$ cat config.mk
export PLATFORM = asap7
export DESIGN_NAME = pio_cmd_responder_flat
export DESIGN_NICKNAME = d
export VERILOG_FILES = /design/src/rtl/pio_cmd_responder_if.sv /design/src/rtl/pio_cmd_responder.sv /design/src/flat_wrapper.sv
export SDC_FILE = /design/constraint.sdc
export NUM_CORES = 1
export LEC_CHECK = 0
export BUFFER_PORTS_ARGS = -buffer_cell BUFx4_ASAP7_75t_R
export CAP_MARGIN = 20
export CELL_PAD_IN_SITES_DETAIL_PLACEMENT = 1
export CELL_PAD_IN_SITES_GLOBAL_PLACEMENT = 2
export CORE_MARGIN = 2.5
export CORE_UTILIZATION = 25
export CORNER = BC
export CTS_BUF_LIST = BUFx8_ASAP7_75t_R
export CTS_CLUSTER_DIAMETER = 15
export CTS_CLUSTER_SIZE = 14
export DETAILED_ROUTE_END_ITERATION = 8
export PLACE_DENSITY = 0.62
export RECOVER_POWER = 100
export SLEW_MARGIN = 30
export SYNTH_ARGS = -nofsm -noshare
export SYNTH_HDL_FRONTEND = slang
export SYNTH_SLANG_ARGS = --single-unit
$ cat constraint.sdc
# times in ps, capacitances in fF
create_clock -name clk_clk -period 195 [get_ports clk_clk]
set_input_delay 9.75 -clock clk_clk [delete_from_list [all_inputs] [get_ports clk_clk]]
set_output_delay 9.75 -clock clk_clk [all_outputs]
set_load 1 [all_outputs]
$ cat src/rtl/pio_cmd_responder_if.sv
// PIO command/response word pair between the Nios processor and the fabric responder.
interface pio_cmd_responder_if;
  logic [9:0] pio_cmd_export;
  logic [9:0] pio_rsp_export;

  modport master (output pio_cmd_export, input pio_rsp_export);
  modport slave  (input pio_cmd_export, output pio_rsp_export);
endinterface

$ cat src/rtl/pio_cmd_responder.sv
// Fabric-side responder for the Nios PIO toggle request/acknowledge protocol.
// Optional PIO_CMD_SYNC_EN: 2-flop synchronizer on the command word for a foreign clock domain.
module pio_cmd_responder #(
  parameter int unsigned DEPTH        = 8,
  parameter int unsigned RESP_LATENCY = 0
) (
  input  logic                clk_clk,
  input  logic                reset_reset,
  pio_cmd_responder_if.slave  pio,
  output logic [6:0]          user_out,
  output logic                busy,
  output logic [5:0]          fifo_count
);

  localparam int unsigned PW      = (DEPTH > 1) ? $clog2(DEPTH) : 1;
  localparam bit          HAS_LAT = (RESP_LATENCY > 0);
  localparam logic [7:0]  LAT_M1  = HAS_LAT ? 8'(RESP_LATENCY - 1) : 8'd0;

  typedef enum logic [1:0] {IDLE, EXEC, WAIT, ACK} state_t;
  typedef enum logic [1:0] {OP_SET_OUT, OP_PUSH, OP_POP, OP_STATUS} op_t;

  state_t          state, state_n;
  op_t             op_q;
  logic [6:0]      data_q;
  logic            req_seen;
  logic            err_q;
  logic [7:0]      rdata_q;
  logic [7:0]      cnt;
  logic [PW-1:0]   wr_ptr, rd_ptr;
  logic [5:0]      count;
  logic [6:0]      mem [DEPTH];
  logic [9:0]      cmd_s;
  logic            full, empty, req_new;

`ifdef PIO_CMD_SYNC_EN
  logic [9:0] cmd_meta, cmd_sync;

  always_ff @(posedge clk_clk or posedge reset_reset) begin
    if (reset_reset) begin
      cmd_meta <= '0;
      cmd_sync <= '0;
    end else begin
      cmd_meta <= pio.pio_cmd_export;
      cmd_sync <= cmd_meta;
    end
  end

  assign cmd_s = cmd_sync;
`else
  assign cmd_s = pio.pio_cmd_export;
`endif

  assign full       = (count == 6'(DEPTH));
  assign empty      = (count == 6'd0);
  assign req_new    = (cmd_s[9] != req_seen);
  assign busy       = (state != IDLE);
  assign fifo_count = count;

  always_ff @(posedge clk_clk or posedge reset_reset) begin
    if (reset_reset) state <= IDLE;
    else             state <= state_n;
  end

  always_comb begin
    state_n = state;
    unique case (state)
      IDLE: if (req_new) state_n = EXEC;
      EXEC: state_n = HAS_LAT ? WAIT : ACK;
      WAIT: if (cnt == 8'd0) state_n = ACK;
      ACK:  state_n = IDLE;
      default: state_n = IDLE;
    endcase
  end

  // Storage array carries no reset; validity is tracked by count and the pointers.
  always_ff @(posedge clk_clk) begin
    if (state == EXEC && op_q == OP_PUSH && !full) mem[wr_ptr] <= data_q;
  end

  always_ff @(posedge clk_clk or posedge reset_reset) begin
    if (reset_reset) begin
      req_seen           <= 1'b0;
      op_q               <= OP_SET_OUT;
      data_q             <= '0;
      err_q              <= 1'b0;
      rdata_q            <= '0;
      cnt                <= '0;
      user_out           <= '0;
      pio.pio_rsp_export <= '0;
      wr_ptr             <= '0;
      rd_ptr             <= '0;
      count              <= '0;
    end else begin
      unique case (state)
        IDLE: begin
          if (req_new) begin
            req_seen <= cmd_s[9];
            op_q     <= op_t'(cmd_s[8:7]);
            data_q   <= cmd_s[6:0];
          end
        end
        EXEC: begin
          cnt     <= LAT_M1;
          err_q   <= 1'b0;
          rdata_q <= '0;
          unique case (op_q)
            OP_SET_OUT: begin
              user_out <= data_q;
              rdata_q  <= {1'b0, data_q};
            end
            OP_PUSH: begin
              if (!full) begin
                wr_ptr  <= wr_ptr + PW'(1);
                count   <= count + 6'd1;
                rdata_q <= {2'b00, count + 6'd1};
              end else begin
                err_q   <= 1'b1;
                rdata_q <= {2'b00, count};
              end
            end
            OP_POP: begin
              if (!empty) begin
                rdata_q <= {1'b0, mem[rd_ptr]};
                rd_ptr  <= rd_ptr + PW'(1);
                count   <= count - 6'd1;
              end else begin
                err_q   <= 1'b1;
              end
            end
            OP_STATUS: rdata_q <= {full, empty, count};
            default: ;
          endcase
        end
        WAIT: cnt <= cnt - 8'd1;
        ACK:  pio.pio_rsp_export <= {req_seen, err_q, rdata_q};
        default: ;
      endcase
    end
  end

endmodule

$ cat src/flat_wrapper.sv
// flat-port wrapper written by rule: the top's interface ports become plain ports
module pio_cmd_responder_flat 
#(
  parameter int unsigned DEPTH        = 8,
  parameter int unsigned RESP_LATENCY = 0
)
  (clk_clk, reset_reset, user_out, busy, fifo_count, pio_pio_cmd_export, pio_pio_rsp_export);
  pio_cmd_responder_if pio_i ();
  input  logic clk_clk;
  input  logic reset_reset;
  output logic [6:0] user_out;
  output logic busy;
  output logic [5:0] fifo_count;
  input wire logic [$bits(pio_i.pio_cmd_export)-1:0] pio_pio_cmd_export;
  output wire logic [$bits(pio_i.pio_rsp_export)-1:0] pio_pio_rsp_export;
  assign pio_i.pio_cmd_export = pio_pio_cmd_export;
  assign pio_pio_rsp_export = pio_i.pio_rsp_export;
  pio_cmd_responder #(.DEPTH(DEPTH), .RESP_LATENCY(RESP_LATENCY)) u_core (.clk_clk(clk_clk), .reset_reset(reset_reset), .pio(pio_i), .user_out(user_out), .busy(busy), .fifo_count(fifo_count));
endmodule
==> metrics.txt, run 1 <==
crit-path max FO=6; CTS Root Cell=BUFx8; Final ANT Viol Nets=0; Leak=61.3 nW; post-synthesis register bit count=around 110; WL/cell=2.30 um; clock skew=3.87 ps; Slew @ Worst Pin=roughly 170 ps; ANT cells=0; combinational power share=0.497; TritonCTS Buffers=17; Power Density=50300 nW/um^2; Synth area leader=DFFASRHQNx1; GPL Wtd Cong=roughly 0.54; fin area=104 um^2; synth warn=1; synthesized cell area=between 80 and 90 um^2; Die ar.=approximately 550 um^2; Slew Limit Fails=0; Tcrit/Tclk final=0.995; PortBufs=35; dpl cells=approximately 860; post-route worst setup slack=approximately 0.96 ps; share of cells above drive strength 1=0.394; outcome=finished clean; placed wire-length estimate=1590 um; row cnt=67; Max Cap Viol=0; CTS sink count=114; first-pass GRT wire length=roughly 3300 um; DRT iter0 DRCs=90; Mapped Avg Cell Area=approximately 0.14 um^2; critical path required time=roughly 230 ps; Net Switching=~2.0 mW; clock power share=0.165; Residual DRC=0; RSZ-0062 raised after global routing=true; reg2reg setup slack=around 0.96 ps; Slew Limit Headroom=0.474; fin util=0.314; vias per inst=around 6.5; die height=roughly 23 um; Finished Layout Cells=923; Fillers=1826; sequential area share after synthesis=0.451; vias in the first global route=~5800; dpl cell area=97.4 um^2; Int Power=3.27 mW; Tot GR Track Use=0.0468; I/O Pins=36; clock slew at reported path FFs=~13 ps; largest net degree at the start of global routing=48; ranking of synthesized cells by area=DFFASRHQNx1, DFFHQNx1, NAND2x1; total congestion overflow=0; Min-Delay Path Class=in2reg; via count=6035; peak supply drop=about 9000 uV; switch share=0.377; die width=roughly 23 um; Layout area overhead=23.0%; f_max=approximately 5000 MHz; Placement Setup Slack=-1.72 ps; Clk Latency, worst-skew pair=49 ps; # H-tree levels=4; CTS tree=done; Tmin final=194 ps; nets=between 700 and 800; Initial Utilization=0.256; endpoint class of the critical path=flop; Routed Wire Length=~2100 um; Netlist cell types=40; Core ar.=around 330 um^2; Reg power frac=0.337; CTS Buffer Depth=2; minimum hold slack=~4.2 ps; Setup Crit Path Kind=reg2reg; Final setup viols=0; Mapped Cells=slightly above 600; share of the synthesized area in the top cell type=0.259; final number of hold-violating endpoints=0; Worst Setup Start Kind=flop; Detailed Routing Iterations Pass 1=4; Crit path arrival time=roughly 230 ps
## cell usage in the layout (no fill, tap or decap), drive strengths merged, types with 9 or more instances in the layout
cell / count
INV: 85
BUF: 137
AOI21: 44
NOR2: 9
NAND2: 79
OR3: 20
AND3: 25
OA211: 27
DFFHQN: 56
DFFASRHQN: 58
AND4: 11
XNOR2: 16
TIEHI: 58
AO21: 19
OA21: 54
AND2: 51
## flip-flops by register name, summed over array words and instances (netlist names)
signal                     cells
u_core.state                   2
u_core.cnt                     8
u_core.wr_ptr                  3
u_core.rd_ptr                  3
u_core.mem                    56
u_core.op_q                    2
u_core.rdata_q                 8
u_core.user_out                7
u_core.req_seen                1
u_core.fifo_count              6
u_core.data_q                  7
u_core.pio.pio_rsp_export     10
u_core.err_q                   1
## power by group through the flow
stage	Sequential, mW	Combinational, mW	Clock, mW
2_1_floorplan	1.72	1.97	0
3_3_place_gp	1.80	2.57	0
3_5_place_dp	1.80	2.58	0
4_1_cts	1.78	2.62	0.881
5_1_grt	1.80	2.74	0.910
6_report	1.77	2.61	0.868
## synth_stat cells, drive strengths merged
library cell,count
AO221,5
AO21,19
OA211,27
AND2,51
AND3,25
OR5,3
OAI21,3
NOR2,9
INV,72
XNOR2,16
NAND3,2
BUF,38
AO22,1
OR3,20
AOI211,1
NOR3,1
DFFHQN,56
AOI22,1
XOR2,1
OAI22,2
OR2,3
TIEHI,1
DFFASRHQN,58
AOI21,44
OA21,54
NAND2,79
OR4,5
AND5,5
AND4,11
AO32,5
## area by class of cell
cell class | instances | area, um^2 | area share
Clock buffer | 17 | 2.97 | 0.0285
Timing Repair Buffer | 120 | 11.2 | 0.107
Multi-Input combinational cell | 393 | 40.6 | 0.389
Tap cell | 134 | 3.91 | 0.0374
Clock inverter | 15 | 1.72 | 0.0165
Inverter | 72 | 3.21 | 0.0307
Sequential cell | 114 | 38.3 | 0.367
Tie cell | 58 | 2.54 | 0.0243
## worst paths after layout
| check | startpoint | end | cells after the start |
|---|---|---|---|
| worst max-delay path | u_core.state[0] | u_core.fifo_count[4] | 6 |
| worst min-delay path | pio_pio_cmd_export[3] | u_core.data_q[3] | 4 |
| worst max register to register | u_core.state[0] | u_core.fifo_count[4] | 6 |
| worst min register to register | u_core.mem[6][1] | u_core.mem[6][1] | 1 |
| max in group asynchronous | reset_reset | u_core.fifo_count[4] | 5 |
| min in group asynchronous | reset_reset | u_core.pio.pio_rsp_export[0] | 5 |
## metal layers
layer,global-route usage,up-vias,routed length [um]
M1,-,2321,-
M2,0.108,3491,941
M3,0.0912,180,1020
M4,0.0152,43,111
M5,0.0133,0,43
M6,0,0,0
M7,0,-,0
## kinds of logic (layout without fill, tap and decap cells)
group,count (synthesis),after routing,share of synthesized area
and+or+nand+nor,214,214,0.231
AOI/OAI and AO/OA,162,162,0.211
DFF,114,114,0.451
buffers and inverters,110,224,0.0737
xor gates and xnor gates,17,17,0.0330
other,1,58,0.000515
## critical path, stage by stage (launching register included)
cell and delay [ps]:
DFFASRHQNx1 52, INVx1 17, BUFx6f 16, AND4x1 31, AO22x2 25, OA21x2 20, XNOR2x1 16
## metrics by stage
| stage | power (mW) | TNS [ps] |
|---|---|---|
| finish | 5.25 | 0 |
| global route | 5.45 | -18.9 |
| CTS | 5.27 | 0 |
| detailed placement | 4.38 | -9.56 |
| global placement | 4.37 | 0 |
| floorplan | 3.69 | 0 |
## what timing repair did
| item | CTS | global route |
|---|---|---|
| setup endpoints to repair | 12 | 38 |
| hold buffers | 23 | 0 |
| resized for setup | 6 | 8 |
| setup buffers | 0 | 6 |
| pin swaps | 1 | 8 |
| hold endpoints to repair | 21 | 0 |
Power figures use the tool's default switching activity.
==> run 2, diff against run 1 <==
Settings changed: GPL_TIMING_DRIVEN set to 0.
==> run 2 against run 1 <==
Clock-buffer cell count unchanged. Non-clock buffer count grew 16. Flip-flop and latch count unchanged. Critical endpoint is now u_core.cnt[7]. First-iteration DRC count is 60% higher. Critical path type unchanged. Highest routed layer unchanged.
==> metrics.txt, run 2 (synthesis results as in run 1) <==
endpoint class of the critical path=flop (unchanged); final number of hold-violating endpoints=0 (unchanged); reg2reg setup slack=0.9 ps (was 1 ps); Slew @ Worst Pin=96.2 ps (was 168 ps); vias in the first global route=5855 (was 5775); Worst Path Buf+Inv=1 (was 2); row cnt=67 (unchanged); Clk Latency, worst-skew pair=49 ps (about the same); Top delay family on crit path=simple AND/OR/NAND/NOR gates (was flip-flops); Min-Delay Path Class=in2reg (unchanged); Die ar.=549 um^2 (unchanged); CTS tree=done (unchanged); DRT iter0 DRCs=144 (was 90); commonest non-fill, non-tap cell in the layout=NAND2x1 (unchanged); Worst Setup Start Kind=flop (unchanged); via count=6122 (was 6035); placed wire-length estimate=1620 um (was 1590 um); fin area=106 um^2 (was 104 um^2); Slew Limit Headroom=0.699 (was 0.474); commonest cells after routing, fill and taps aside=NAND2x1, INVx1, DFFASRHQNx1, TIEHIx1, DFFHQNx1 (unchanged); critical path required time=229 ps (was 228 ps); minimum hold slack=4.59 ps (was 4.22 ps); Max Cap Viol=0 (unchanged); Worst path max stage delay=55 ps (was 52 ps); TritonCTS Buffers=17 (unchanged); die width=23.4 um (unchanged); Crit path arrival time=228 ps (was 227 ps); Core ar.=332 um^2 (unchanged); CP most frequent cell=AND4x1; first-pass GRT wire length=3350 um (was 3260 um); ANT cells=0 (unchanged); R2R depth=6 (unchanged); CTS sink count=114 (unchanged); hold_sp=pio_pio_cmd_export[2] (was pio_pio_cmd_export[3]); Largest register FFs=56 (unchanged); Slowest cell on crit path=DFFASRHQNx1 (unchanged); crit-path max FO=4 (was 6); Routed Wire Length=2230 um (was 2120 um); f_max=5150 MHz (about the same); Detailed Routing Iterations Pass 1=3 (was 4); wire length on M3=1090 um (was 1020 um); Initial Utilization=0.256 (unchanged); WL/cell=2.37 um (was 2.30 um); share of cells above drive strength 1=0.414 (was 0.394); # H-tree levels=4 (unchanged); Power Density=49900 nW/um^2 (was 50300 nW/um^2); Tcrit/Tclk final=0.995 (about the same); cell chain of the critical path=BUFx6f -> AND4x1 -> AND4x1 -> AND2x4 -> AND3x1 -> AO21x1 (was INVx1 -> BUFx6f -> AND4x1 -> AO22x2 -> OA21x2 -> XNOR2x1); M2 wire length=987 um (was 941 um); I/O Pins=36 (unchanged); FF-to-FF Start=u_core.state[0] (unchanged); dpl cell area=95.5 um^2 (was 97.4 um^2); nets=804 (was 788); die height=23.4 um (unchanged); PortBufs=35 (unchanged); largest net degree at the start of global routing=27 (was 48); Hold Crit Depth=4 (unchanged); Final setup viols=0 (unchanged); CTS Buffer Depth=2 (unchanged); vias per inst=6.52 (was 6.54); CTS Root Cell=BUFx8 (unchanged); Reg with most FFs=u_core.mem (unchanged); Final ANT Viol Nets=0 (unchanged); Largest regs=u_core.mem: 56 flops, u_core.pio.pio_rsp_export: 10 flops (unchanged); Tot GR Track Use=0.0485 (was 0.0468); WL M4=107 um (was 111 um); outcome=finished clean (unchanged); Slew Limit Fails=0 (unchanged); clock slew at reported path FFs=12 ps (was 13 ps); RR Endpoint=u_core.cnt[7] (was u_core.fifo_count[4]); total congestion overflow=0 (unchanged); Leak=63.7 nW (was 61.3 nW); GPL Wtd Cong=0.541 (was 0.543); Setup Crit Path Kind=reg2reg (unchanged); RSZ-0062 raised after global routing=true (unchanged); Residual DRC=0 (unchanged); Worst Hold End=u_core.data_q[2] (was u_core.data_q[3]); Layout area overhead=25.2% (was 23.0%); peak supply drop=10000 uV (was 8900 uV); Tmin final=194 ps (about the same); clock skew=4.40 ps (was 3.87 ps)
==> run 2: final cells by class <==
| cell class | count | area (um^2) |
|---|---|---|
| fill | 1823 | 226 |
| multi-input combinational | 393 | 41.3 |
| sequential | 114 | 38.3 |
| timing repair buffer | 98 | 8.88 |
| tap | 134 | 3.91 |
| buffer | 38 | 3.82 |
| inverter | 72 | 3.25 |
| clock buffer | 17 | 2.97 |
| tie | 58 | 2.54 |
| clock inverter | 15 | 1.37 |
==> run 2: how the worst max path moves through the flow <==
stage	start	end	cells after the start
6_report	u_core.state[0]	u_core.cnt[7]	6
5_1_grt	u_core.state[0]	u_core.cnt[7]	6
4_1_cts	u_core.state[0]	u_core.mem[6][6]	6
3_5_place_dp	u_core.state[1]	u_core.mem[0][6]	6
3_3_place_gp	u_core.op_q[0]	u_core.mem[1][6]	7
2_1_floorplan	u_core.fifo_count[1]	u_core.mem[1][1]	6
==> run 2: what timing repair did <==
item,in CTS,in global routing
hold buffers,23,0
setup endpoints to repair,83,72
hold endpoints to repair,26,0
pin swaps,4,13
setup buffers,27,9
gates resized for setup,26,22
gates cloned,1,1
==> run 2: routing by layer <==
| layer | GRT usage | part of all wire | vias up |
|---|---|---|---|
| M5 | 0.0115 | 0.018 | 0 |
| M2 | 0.113 | 0.44 | 3540 |
| M3 | 0.0968 | 0.49 | 201 |
| M7 | 0 | 0 | - |
| M6 | 0 | 0 | 0 |
| M4 | 0.0128 | 0.048 | 31 |
| M1 | - | - | 2350 |
==> run 2: worst min-delay path, delay by kind of cell <==
family                 cells  cell delay [ps]
buffers and inverters      3               40
AO/OA/AOI/OAI              1               16
==> run 2: per-stage QoR <==
step | utilization | setup TNS [ps] | worst slack, ps | power (mW) | cells
CTS | 0.316 | 0 | 0.0381 | 5.28 | 929
global route | 0.320 | -66.4 | -4.86 | 5.52 | 939
global placement | 0.286 | -915 | -19.3 | 4.19 | 844
detailed placement | 0.288 | -968 | -20.1 | 4.21 | 846
floorplan | - | 0 | 0.647 | 3.69 | 675
finish | 0.320 | 0 | 0.946 | 5.31 | 939
==> run 2: power breakdown <==
part           leakage [nW]  internal [mW]  switching, mW  total [mW]
Sequential             14.4           1.46          0.255        1.72
Combinational          45.7           1.39           1.33        2.72
Clock                  3.63          0.442          0.428       0.870
Total                  63.7           3.30           2.01        5.31
